File: src/rtl/mem_port_arbiter.sv
// Arbitrates the shared instruction/data memory port between fetch and load/store.
// One latched transaction at a time, registered done pulse, per-transaction watchdog.
module mem_port_arbiter #(
   parameter int unsigned ADDR_W         = 32,
   parameter int unsigned DATA_W         = 32,
   parameter int unsigned TIMEOUT_CYCLES = 16
) (
   input  logic                clk,
   input  logic                reset,
   input  logic                i_req,
   input  logic [ADDR_W-1:0]   i_addr,
   output logic                i_done,
   output logic [DATA_W-1:0]   i_rdata,
   output logic                i_err,
   input  logic                d_req,
   input  logic                d_we,
   input  logic [ADDR_W-1:0]   d_addr,
   input  logic [DATA_W-1:0]   d_wdata,
   input  logic [DATA_W/8-1:0] d_wmask,
   output logic                d_done,
   output logic [DATA_W-1:0]   d_rdata,
   output logic                d_err,
   output logic                mem_valid,
   output logic                mem_we,
   output logic [ADDR_W-1:0]   mem_addr,
   output logic [DATA_W-1:0]   mem_wdata,
   output logic [DATA_W/8-1:0] mem_wmask,
   input  logic                mem_ready,
   input  logic [DATA_W-1:0]   mem_rdata,
   output logic                busy,
   output logic                owner
);

   localparam int unsigned WD_W = (TIMEOUT_CYCLES == 0) ? 1 : $clog2(TIMEOUT_CYCLES + 1);
   localparam logic [WD_W:0] WD_LIMIT = (WD_W + 1)'(TIMEOUT_CYCLES);

   localparam logic [1:0] ST_IDLE = 2'd0;
   localparam logic [1:0] ST_BUSY = 2'd1;
   localparam logic [1:0] ST_RESP = 2'd2;

   logic [1:0]          state_q, state_d;
   logic                last_grant_q, last_grant_d;
   logic                owner_q, owner_d;
   logic                we_q, we_d;
   logic [ADDR_W-1:0]   addr_q, addr_d;
   logic [DATA_W-1:0]   wdata_q, wdata_d;
   logic [DATA_W/8-1:0] wmask_q, wmask_d;
   logic [WD_W-1:0]     wd_q, wd_d;
   logic [DATA_W-1:0]   rdata_q, rdata_d;
   logic                err_q, err_d;

   logic                grant_i, grant_d;
   logic [WD_W:0]       wd_inc;

   // last_grant_q = 1 means data was served last, so fetch wins the next tie
   assign grant_i = i_req & (~d_req | last_grant_q);
   assign grant_d = d_req & (~i_req | ~last_grant_q);
   assign wd_inc  = {1'b0, wd_q} + (WD_W + 1)'(1);

   always_comb begin
      state_d      = state_q;
      last_grant_d = last_grant_q;
      owner_d      = owner_q;
      we_d         = we_q;
      addr_d       = addr_q;
      wdata_d      = wdata_q;
      wmask_d      = wmask_q;
      wd_d         = wd_q;
      rdata_d      = rdata_q;
      err_d        = err_q;
      case (state_q)
         ST_IDLE: begin
            if (grant_i || grant_d) begin
               state_d      = ST_BUSY;
               owner_d      = grant_d;
               last_grant_d = grant_d;
               wd_d         = '0;
               if (grant_d) begin
                  addr_d  = d_addr;
                  we_d    = d_we;
                  wdata_d = d_wdata;
                  wmask_d = d_we ? d_wmask : '0;
               end else begin
                  addr_d  = i_addr;
                  we_d    = 1'b0;
                  wdata_d = '0;
                  wmask_d = '0;
               end
            end
         end
         ST_BUSY: begin
            if (mem_ready) begin
               state_d = ST_RESP;
               rdata_d = we_q ? '0 : mem_rdata;
               err_d   = 1'b0;
            end else begin
               if (!wd_inc[WD_W]) wd_d = wd_inc[WD_W-1:0];
               if (TIMEOUT_CYCLES != 0 && wd_inc == WD_LIMIT) begin
                  state_d = ST_RESP;
                  rdata_d = '0;
                  err_d   = 1'b1;
               end
            end
         end
         ST_RESP: state_d = ST_IDLE;
         default: state_d = ST_IDLE;
      endcase
   end

   always_ff @(posedge clk) begin
      if (reset) begin
         state_q      <= ST_IDLE;
         last_grant_q <= 1'b1;
         owner_q      <= 1'b0;
         we_q         <= 1'b0;
         addr_q       <= '0;
         wdata_q      <= '0;
         wmask_q      <= '0;
         wd_q         <= '0;
         rdata_q      <= '0;
         err_q        <= 1'b0;
      end else begin
         state_q      <= state_d;
         last_grant_q <= last_grant_d;
         owner_q      <= owner_d;
         we_q         <= we_d;
         addr_q       <= addr_d;
         wdata_q      <= wdata_d;
         wmask_q      <= wmask_d;
         wd_q         <= wd_d;
         rdata_q      <= rdata_d;
         err_q        <= err_d;
      end
   end

   logic in_busy, resp_i, resp_d;
   assign in_busy = (state_q == ST_BUSY);
   assign resp_i  = (state_q == ST_RESP) & ~owner_q;
   assign resp_d  = (state_q == ST_RESP) & owner_q;

   assign mem_valid = in_busy;
   assign mem_we    = in_busy & we_q;
   assign mem_addr  = in_busy ? addr_q  : '0;
   assign mem_wdata = in_busy ? wdata_q : '0;
   assign mem_wmask = in_busy ? wmask_q : '0;

   assign i_done  = resp_i;
   assign i_rdata = resp_i ? rdata_q : '0;
   assign i_err   = resp_i & err_q;
   assign d_done  = resp_d;
   assign d_rdata = resp_d ? rdata_q : '0;
   assign d_err   = resp_d & err_q;

   assign busy  = (state_q != ST_IDLE);
   assign owner = owner_q;

endmodule

File: config.mk
export PLATFORM = ihp-sg13g2
export DESIGN_NAME = mem_port_arbiter
export DESIGN_NICKNAME = d
export VERILOG_FILES = /design/src/rtl/mem_port_arbiter.sv
export SDC_FILE = /design/constraint.sdc
export NUM_CORES = 1
export LEC_CHECK = 0
export BUFFER_PORTS_ARGS = -buffer_cell sg13g2_buf_2
export CAP_MARGIN = 20
export CORE_ASPECT_RATIO = 1.25
export CORE_MARGIN = 20
export CORE_UTILIZATION = 50
export DETAILED_ROUTE_END_ITERATION = 12
export GPL_TIMING_DRIVEN = 0
export HOLD_SLACK_MARGIN = 0.03
export PLACE_DENSITY = 0.79
export SKIP_LAST_GASP = 1
export SYNTH_ARGS = -nofsm -noshare
export SYNTH_HDL_FRONTEND = slang
export SYNTH_SLANG_ARGS = --single-unit
File: constraint.sdc
create_clock -name clk -period 1.4 [get_ports clk]
set_input_delay 0.42 -clock clk [delete_from_list [all_inputs] [get_ports clk]]
set_output_delay 0.42 -clock clk [all_outputs]
set_load 0.02 [all_outputs]
* Yosys cells after proc, flatten, opt, wreduce, memory -nomap -nowiden
Index checks and enable logic that the tools add are counted.
** Storage, ports and cells
- Register bits :: 111
- Input bits :: 138
- Output and inout bits :: 140
- Logic and storage cells :: 63
** Cells by class
- $add $sub $neg :: 1
- Equal/unequal tests :: 7
- Mux-type cells :: 23
- Bitwise gates (word level) :: 13
- Reduce and logical (&&, ||, !) cells :: 9
** Operators with widths (count)
- $mux W32 :: 9
- $mux W5 :: 3
- $mux W4 :: 3
- $pmux W5 S2 :: 1
- $and A1 B1 Y1 :: 7
- $add A5 B1 Y6 const B :: 1
- $eq A6 B5 Y1 const B :: 1
- $mux W2 :: 3
- $ne A2 B2 Y1 const B :: 3
- $reduce_and A2 Y1 :: 3
- $reduce_bool A2 Y1 :: 3
- $not A1 Y1 :: 4
- $pmux W2 S2 :: 1
- $reduce_and A4 Y1 :: 1
- $mux W1 :: 3
- $ne A3 B2 Y1 const B :: 1
- $eq A2 B1 Y1 const B :: 1
- $eq A2 B2 Y1 const B :: 1
- $logic_not A2 Y1 :: 1
- $or A1 B1 Y1 :: 2
- $logic_or A1 B1 Y1 :: 1

* Depth between registers and ports, before layout
Gate-level depths: netlist (run 1).
- Word-level depth :: 6
- Mapped depth :: 8
- Depth with buffers taken out :: 5

* Least setup slack after synthesis (run 1)
No wires, ideal clock.
- Kind :: register to output
- Start point :: register state_q[1]
- End point :: output mem_wdata[25]
- Arrival :: 0.825 ns
- Data required time :: 0.980 ns
- Setup slack :: 0.155 ns
- Stages on the path, launching flop included :: 6
- Buffers on the path :: 2
- Path through :: dfrbpq_1 -> nand2b_2 -> inv_1 -> buf_2 -> buf_2 -> and2_1
** On the way
- Longest elaborated chain between the ends :: 2
** Ends and longest elaborated chain
- from (decl) :: RTL line 41 : logic [1:0] state_q, state_d;
- from (signal assigned) :: RTL line 123 : state_q <= state_d;
- $eq A2 B1 Y1 :: RTL line 137 : assign in_busy = (state_q == ST_BUSY);
- named net mem_valid :: RTL line 23 : output logic mem_valid,
- $mux W32 :: RTL line 144 : assign mem_wdata = in_busy ? wdata_q : '0;
- to (decl) :: RTL line 26 : output logic [DATA_W-1:0] mem_wdata,
The timed path passes the listed nets, and every way through them passes these cells.

* Final worst setup path (run 1)
- Start point :: register state_q[1]
- End point :: output d_rdata[6]
** On the way
- Longest elaborated chain between the ends :: 3
** Ends and longest elaborated chain
- $eq A2 B2 Y1 :: RTL line 139 : assign resp_d = (state_q == ST_RESP) & owner_q;
- $and A1 B1 Y1 :: RTL line 139
- $mux W32 :: RTL line 151 : assign d_rdata = resp_d ? rdata_q : '0;
- to (decl) :: RTL line 21 : output logic [DATA_W-1:0] d_rdata,
Every way passes these cells.

==> flow_summary.toml, run 1 <==
[detailed_routing]
route.detailed.drc = 0
drtIter0Drc = 457
drt_first_pass_iters = 4
viasPerCell = 5.55
ant_nets = 0
wirelength_um = 34600
post_drt_wl_per_cell_um = 29.5
vias = 6495

[yosys]
synth_area_per_cell_um2 = 15.3
syn_inst = 696
seq_area_frac_synth_pct = 51.1
synth_cell_types = 30
synth_top_area_share_pct = 51.1
synth_top_cell_by_area = "dfrbpq_1"
synth_warnings = 1
ys_ff_latch = 111
ys.flop_type = "dfrbpq_1"
ys_top_cells_by_area = "dfrbpq_1 51%, and2_1 12%, o21ai_1 12%"
netlist_area_mm2 = 0.0106

[cts]
clkTransAtPathRegs_ps = 30
cts_max_path_buffers = 2
cts_tree = "built"
cts-root-buf = "buf_8"
cts-buffers-inserted = 17
clkSinkCount = 111
clkLatencyLatePin_ps = 300
htreeDepth = 4

[timing]
fin_crit_sh_pct = 115
final-setup-viol-count = 137
setup-tns-final_ps = -18620
max_freq_ghz = 0.621
fin_ws_ps = -211
rsz0062_at_grt = "true"
final-hold-violation-count = 0
clock-skew-final_ps = 4.95
drv_fanout = 1
drv_slew = 0
slew_headroom_pct = 91.8
tightest_slew_ps = 205
finalCriticalPeriod_ps = 1610

[global_routing]
antenna_found_initial = 0
first_global_vias = 6148
grt_start_max_net_pins = 17
grt_use_total_pct = 12.2
grt_pass1_wl_um = 46400
grt_remaining_overflow = 0

[critical_path]
crit_family = "simple AND/OR/NAND/NOR gates"
cp-end-kind = "output pin"
worstPathRequired_ps = 980
worstPathMaxFanout = 6
r2r-start = "state_q[1]$_SDFFE_PP0P_"
rrSetupSlack_ps = 10
worstRegToRegCells = 10
crit_top_cell = "buf_8"
max_stage_delay_ps = 190
worstReg2RegEnd = "rdata_q[7]$_SDFFE_PP0P_"
crit_slowest_cell = "dfrbpq_2"
crit_chain = "nor2b_2 -> and2_2 -> buf_8 -> buf_8 -> and2_1 -> buf_8"
crit_path_start_kind = "flop"
path_depth = 6
cp_num_buf_inv = 3
crit_type = "reg -> out"
arrival_ps = 1190

[floorplan]
boundaryPins = 278
core-area_mm2 = 0.0207
die-area_mm2 = 0.0346
tapCellCount = 0
rows = 42
initial_core_util_pct = 51.5
die_x_um = 170
die_y_um = 203

[flow_run]
cap_violations = 0

[power]
leakage_nw = 397
irDropWorstVdd_v = 0.00664
powerDensity_mw_per_mm2 = 479

[finish]
fin_nets = 1310
layout-drive-gt1-share_pct = 34.8
antenna_cells = 0
syn_to_final_growth_pct = 66.6
postLayoutCoreUtil_pct = 85.8

[status]
violations = "max-fanout violations, negative setup slack"
outcome = "finished with violations"

[placement]
gp_congestion = 0.573
hpwl_um = 23200
port_buffers = 275

[min_path]
min_from = "mem_rdata[3]"
hold_depth = 3
min_path_type = "in -> reg"
min_delay_worst_endpoint = "rdata_q[3]$_SDFFE_PP0P_"
## kinds of logic (layout without fill, tap and decap cells)
group	Yosys count	count (layout)	synth area share (%)
and+or+nand+nor	246	246	20.0
AOI/OAI and AO/OA	209	209	19.0
buffers and inverters	127	492	9.49
DFF	111	111	51.1
muxes	2	2	0.341
other	1	111	0.0682
## synthesized netlist by cell type (6+ instances only)
master    count
inv_1        72
buf_8         8
and2_1      139
nand2_1      79
a21oi_1      38
dfrbpq_1    111
nand3_1       6
a21o_1       33
buf_2        24
o21ai_1     137
buf_1        17
buf_4         6
## power breakdown
group / internal, mW / total [mW] / switching, mW
combinational: 0.650 / 1.22 / 0.571
sequential: 4.55 / 4.64 / 0.0821
clock: 1.71 / 2.62 / 0.910
## worst max path at each step
| stage | start | to | slack, ps |
|---|---|---|---|
| 5_1_grt | state_q[1]$_SDFFE_PP0P_ | d_rdata[11] | -270 |
| 4_1_cts | state_q[1]$_SDFFE_PP0P_ | i_rdata[17] | -180 |
| 3_5_place_dp | d_req | addr_q[29]$_SDFFE_PP0P_ | -470 |
| 2_1_floorplan | state_q[1]$_SDFFE_PP0P_ | mem_wdata[25] | 150 |
| 3_3_place_gp | state_q[1]$_SDFFE_PP0P_ | mem_addr[29] | -50 |
| 6_report | state_q[1]$_SDFFE_PP0P_ | d_rdata[6] | -210 |
## cell type report
| type | instances | area (um^2) |
|---|---|---|
| Sequential cell | 111 | 5440 |
| Buffer | 52 | 920 |
| Fill cell | 713 | 2940 |
| Clock buffer | 17 | 749 |
| Multi-Input combinational cell | 457 | 4240 |
| Clock inverter | 1 | 5.44 |
| Timing Repair Buffer | 350 | 5150 |
| Tie cell | 111 | 806 |
| Inverter | 72 | 397 |
## timing repair
| action | in CTS | in global routing |
|---|---|---|
| pin swaps | 18 | 5 |
| resized for setup | 154 | 91 |
| setup buffers | 16 | 13 |
| endpoints found under the setup margin | 164 | 197 |
| gates cloned | 0 | 0 |
| hold buffers | 0 | 0 |
## layout by cell type (no fill, tap or decap), types with 5 or more instances in the layout
cell type / n
nand3_1: 6
and2_1: 108
buf_16: 40
nor2_1: 5
buf_8: 111
buf_2: 207
buf_1: 52
o21ai_1: 137
nand2_1: 79
dfrbpq_1: 109
and2_2: 31
buf_4: 9
a21o_1: 33
inv_1: 72
a21oi_1: 38
tiehi: 111
## worst min-delay path, cell delays in order
cell and delay [ps]:
buf_2 60, nand2_1 30, o21ai_1 40
## registers in the layout, summed over array words and instances, names as in the netlist
register,count
owner,1
last_grant_q,1
rdata_q,32
err_q,1
we_q,1
addr_q,32
wd_q,5
wdata_q,32
state_q,2
wmask_q,4
## through the flow
step | cell area, um^2 | cells | setup WS [ps] | hold slack, ps | total power [mW]
6_report | 17700 | 1171 | -211 | 278 | 8.48
4_1_cts | 16900 | 1161 | -180 | 251 | 8.36
3_5_place_dp | 14300 | 1129 | -472 | 275 | 5.50
2_1_floorplan | 11400 | 806 | 155 | 262 | 5.13
3_3_place_gp | 13900 | 1081 | -48.5 | 270 | 5.44
5_1_grt | 17700 | 1171 | -269 | 251 | 8.69
## per-layer routing
layer   routed length, um  GRT usage [%]  vias up
Metal3              13500           16.5      271
Metal4               2040          0.727        0
Metal2              19100           33.3     3049
Metal1                  -              -     3175
Metal5                  0              0        -
(Power assumes the default switching activity.)
==> inputs of run 2 (changes only) <==
- BUFFER_PORTS_ARGS: -buffer_cell sg13g2_buf_2 -> -buffer_cell sg13g2_buf_4
==> flow_summary.toml, run 2 (synthesized netlist as in run 1, its figures left out) <==
[finish]
fin_nets = 1306
final_cells = 1167
syn_to_final_growth_pct = 80.1
multi_input_area_mm2 = 0.00425
most-common-layout-cells = "153 x buf_8, 147 x buf_4, 137 x o21ai_1"
fillers = 449
top_regs = "addr_q (32), rdata_q (32), wdata_q (32)"
fin_area_mm2 = 0.0191
seqCellArea_mm2 = 0.00544
antenna_cells = 0
final_common_cell = "buf_8"
layout-drive-gt1-share_pct = 34.7

[timing]
slew_headroom_pct = 91.5
final-setup-viol-count = 170
fin_crit_sh_pct = 119
drv_slew = 0
clock-skew-final_ps = 6.70
final-hold-violation-count = 0
setup-tns-final_ps = -25160
max_freq_ghz = 0.600
finalCriticalPeriod_ps = 1670
tightest_slew_ps = 212
fin_ws_ps = -267
rsz0062_at_grt = "true"
drv_fanout = 1

[cts]
clkTransAtPathRegs_ps = 30
cts-buffers-inserted = 17
clkLatencyLatePin_ps = 310
cts_tree = "built"
clkSinkCount = 111
cts-root-buf = "buf_8"
cts_max_path_buffers = 2
htreeDepth = 4
hold_buffers = 0

[global_routing]
grt_use_total_pct = 13.3
grtUsagemetal4_pct = 0.818
first_global_vias = 6434
grt_remaining_overflow = 0
busiest_layer = "Metal2"
grt_pass1_wl_um = 50300
grt_start_max_net_pins = 17
metal2_usage_pct = 36.1
antenna_found_initial = 0
grt_util_metal3_pct = 18.4

[floorplan]
boundaryPins = 278
rows = 42
die-area_mm2 = 0.0346
tapCellCount = 0
die_x_um = 170
initial_core_util_pct = 51.5
core-area_mm2 = 0.0207
die_y_um = 203

[placement]
placedCellCount = 1129
post-place-ws_ps = -453
hpwl_um = 23800
gp_congestion = 0.571
port_buffers = 275
placed_area_mm2 = 0.0158

[detailed_routing]
ant_nets = 0
wirelength_um = 41800
viasPerCell = 6.18
vias = 7216
route.detailed.drc = 0
drtIter0Drc = 912
post_drt_wl_per_cell_um = 35.8
drt_first_pass_iters = 5

[power]
powerDensity_mw_per_mm2 = 456
intPower_mw = 7.03
combPwrFrac_pct = 16.2
clock_power_share_pct = 30.5
power_frac_seq_pct = 53.3
leakage_nw = 390
power.total_mw = 8.73
switching_share_pct = 19.4
p_switching_mw = 1.70
irDropWorstVdd_v = 0.0115

[min_path]
min_path_type = "in -> reg"
min_from = "mem_rdata[23]"

[flow_run]
cap_violations = 0

[critical_path]
worstPathMaxFanout = 8
r2r-start = "state_q[1]$_SDFFE_PP0P_"
cp-end-kind = "output pin"
startpoint = "state_q[1]$_SDFFE_PP0P_"
crit_type = "reg -> out"
arrival_ps = 1250
worstPathRequired_ps = 980
crit_path_start_kind = "flop"

[status]
outcome = "finished with violations"
violations = "max-fanout violations, negative setup slack"
==> run 2: cell types whose count changed in the layout (fill, tap and decap cells not counted), sizes merged <==
cell | previous run | this run
buf | 419 | 415
==> run 2: layer usage <==
layer	up-vias	wire, um
Metal2	3525	21900
Metal1	3159	-
Metal4	14	4050
Metal3	518	15800
Metal5	-	105
==> run 2: final cells by class <==
class                   count  area share [%]
repair buffers            346            34.0
tie cells                 111            4.21
flip-flops and latches    111            28.4
clock inverters             1          0.0284
plain buffers              52            5.12
clock buffers              17            3.91
multi-input cells         457            22.2
inverters                  72            2.08
==> run 2: power by group through the flow <==
stage | combinational (mW) | sequential [mW] | clock (mW)
final | 1.41 | 4.65 | 2.67
after global routing | 1.49 | 4.66 | 2.77
after CTS | 1.26 | 4.63 | 2.62
after detailed placement | 0.965 | 4.66 | 0
after global placement | 0.903 | 4.66 | 0
after floorplan | 0.485 | 4.64 | 0
==> run 2: critical path: stages, from the launching register on <==
cell,delay (ps)
dfrbpq_2,200
nor2b_2,120
nor2b_2,140
buf_8,120
buf_16,80
buf_16,70
and2_1,120
buf_8,90
==> run 2: path summary, 6_finish.rpt <==
kind / endpoint / slack (ps) / cells past startpoint
hold reg to reg: wdata_q[1]$_SDFFE_PP0P_ / 280 / 2
setup / recovery: i_rdata[8] / -270 / 7
setup reg to reg: wdata_q[24]$_SDFFE_PP0P_ / -160 / 10
hold / removal: rdata_q[23]$_SDFFE_PP0P_ / 280 / 3
==> run 2: per-stage QoR <==
stage	utilization [%]	hold slack, ps
after floorplan	-	262
after global placement	74.7	270
after detailed placement	76.4	275
after CTS	89.3	256
after global routing	92.7	259
final	92.7	279
==> run 2: repair_timing <==
action	4_1_cts	5_1_grt
setup buffers	12	16
endpoints found under the setup margin	165	187
gates resized for setup	198	91
pin swaps	5	2
==> inputs of run 3 (changes only) <==
- RECOVER_POWER: unset -> 100
==> flow_summary.toml, run 3 (synthesized netlist as in run 1, its figures left out) <==
[power]
irDropWorstVdd_v = 0.0114
combPwrFrac_pct = 16.1
powerDensity_mw_per_mm2 = 456
power_frac_seq_pct = 53.3
leakage_nw = 390
intPower_mw = 7.03
p_switching_mw = 1.69
clock_power_share_pct = 30.6
switching_share_pct = 19.4

[min_path]
min_path_type = "in -> reg"
min_delay_worst_endpoint = "rdata_q[23]$_SDFFE_PP0P_"
hold_depth = 3
min_from = "mem_rdata[23]"

[detailed_routing]
drt_first_pass_iters = 5
wirelength_um = 41700
post_drt_wl_per_cell_um = 35.8
vias = 7194
route.detailed.drc = 0
viasPerCell = 6.16
drtIter0Drc = 874
ant_nets = 0

[cts]
cts-root-buf = "buf_8"
clkLatencyLatePin_ps = 300
htreeDepth = 4
clkTransAtPathRegs_ps = 30
cts-buffers-inserted = 17
cts_tree = "built"
hold_buffers = 0
clkSinkCount = 111
cts_max_path_buffers = 2

[critical_path]
crit_chain = "nor2b_2 -> and2_2 -> buf_8 -> buf_16 -> and2_1 -> buf_8"
worstPathMaxFanout = 8
crit_path_start_kind = "flop"
max_stage_delay_ps = 210
crit_top_cell = "buf_8"
worstReg2RegEnd = "wdata_q[24]$_SDFFE_PP0P_"
cp-end-kind = "output pin"
worstPathRequired_ps = 980
r2r-start = "state_q[1]$_SDFFE_PP0P_"
rrSetupSlack_ps = -170
worstRegToRegCells = 10
crit_slowest_cell = "and2_2"
arrival_ps = 1240
cp_num_buf_inv = 3
crit_type = "reg -> out"
crit_family = "simple AND/OR/NAND/NOR gates"

[timing]
final-hold-violation-count = 0
tightest_slew_ps = 230
finalCriticalPeriod_ps = 1660
hold_ws_ps = 280
max_freq_ghz = 0.601
drv_fanout = 1
final-setup-viol-count = 197
slew_headroom_pct = 90.8
drv_slew = 0
rsz0062_at_grt = "true"
clock-skew-final_ps = 5.23
fin_crit_sh_pct = 119
fin_ws_ps = -264

[placement]
post-place-ws_ps = -453
hpwl_um = 23800
gp_congestion = 0.571
port_buffers = 275

[floorplan]
die-area_mm2 = 0.0346
boundaryPins = 278
tapCellCount = 0
die_x_um = 170
rows = 42
core-area_mm2 = 0.0207
die_y_um = 203
initial_core_util_pct = 51.5

[finish]
most-common-layout-cells = "153 x buf_8, 146 x buf_4, 137 x o21ai_1"
layout-drive-gt1-share_pct = 34.4
final_common_cell = "buf_8"
antenna_cells = 0
syn_to_final_growth_pct = 79.9
top_regs = "addr_q (32), rdata_q (32), wdata_q (32)"
postLayoutCoreUtil_pct = 92.7
fin_nets = 1306

[global_routing]
grt_pass1_wl_um = 50300
antenna_found_initial = 0
grt_use_total_pct = 13.3
grt_start_max_net_pins = 17
grt_remaining_overflow = 0
first_global_vias = 6434

[flow_run]
cap_violations = 0

[status]
outcome = "finished with violations"
violations = "max-fanout violations, negative setup slack"
[run 3: cell types whose count changed in the layout (fill, tap and decap cells not counted)]
cell   previous run  this run
buf_1            56        60
buf_2            16        13
buf_4           147       146
[run 3: worst max-delay path by stage]
stage | depth (start not counted) | end | start
after detailed placement | 11 | addr_q[20]$_SDFFE_PP0P_ | d_req
after CTS | 6 | d_rdata[26] | state_q[1]$_SDFFE_PP0P_
final | 6 | d_rdata[17] | state_q[1]$_SDFFE_PP0P_
after global routing | 7 | i_rdata[8] | state_q[1]$_SDFFE_PP0P_
after floorplan | 5 | mem_wdata[25] | state_q[1]$_SDFFE_PP0P_
after global placement | 6 | mem_addr[14] | state_q[1]$_SDFFE_PP0P_
[run 3: area by class of cell]
cell class,count,area (um^2)
timing repair buffer,346,6510
sequential,111,5440
multi-input combinational,457,4250
fill,453,1520
buffer,52,969
tie,111,806
clock buffer,17,749
inverter,72,397
clock inverter,1,5.44
[run 3: power by group through the flow]
stage | combinational, mW | sequential, mW | clock (mW)
final | 1.40 | 4.65 | 2.67
after global routing | 1.48 | 4.66 | 2.77
after global placement | 0.903 | 4.66 | 0
after detailed placement | 0.965 | 4.66 | 0
after floorplan | 0.485 | 4.64 | 0
after CTS | 1.26 | 4.63 | 2.62
[run 3: through the flow]
| step | power [mW] | area [um^2] | TNS (ps) | std cells |
|---|---|---|---|---|
| final | 8.72 | 19100 | -25640 | 1167 |
| after global routing | 8.91 | 19100 | -36090 | 1167 |
| after CTS | 8.51 | 18400 | -17760 | 1157 |
| after detailed placement | 5.63 | 15800 | -43560 | 1129 |
| after global placement | 5.56 | 15400 | -2070 | 1081 |
| after floorplan | 5.13 | 11400 | 0 | 806 |
[run 3: repair_timing]
item | CTS | global route
setup buffers | 12 | 16
endpoints found under the setup margin | 165 | 187
pin swaps | 5 | 2
gates resized for setup | 198 | 91
[run 3: worst register-to-register path, stage by stage, from the launching register on]
cell and delay, ps:
dfrbpq_2 190, buf_1 90, nor2_2 110, buf_1 130
inv_1 70, nor2_1 130, nand2b_1 100, buf_2 130
buf_4 100, buf_1 160, o21ai_1 190
[run 3: per-layer routing]
layer,vias to the layer above,GRT usage [%],routed length (um)
Metal2,3496,36.1,21600
Metal1,3164,-,-
Metal5,-,0,12
Metal3,530,18.4,15800
Metal4,4,0.818,4280
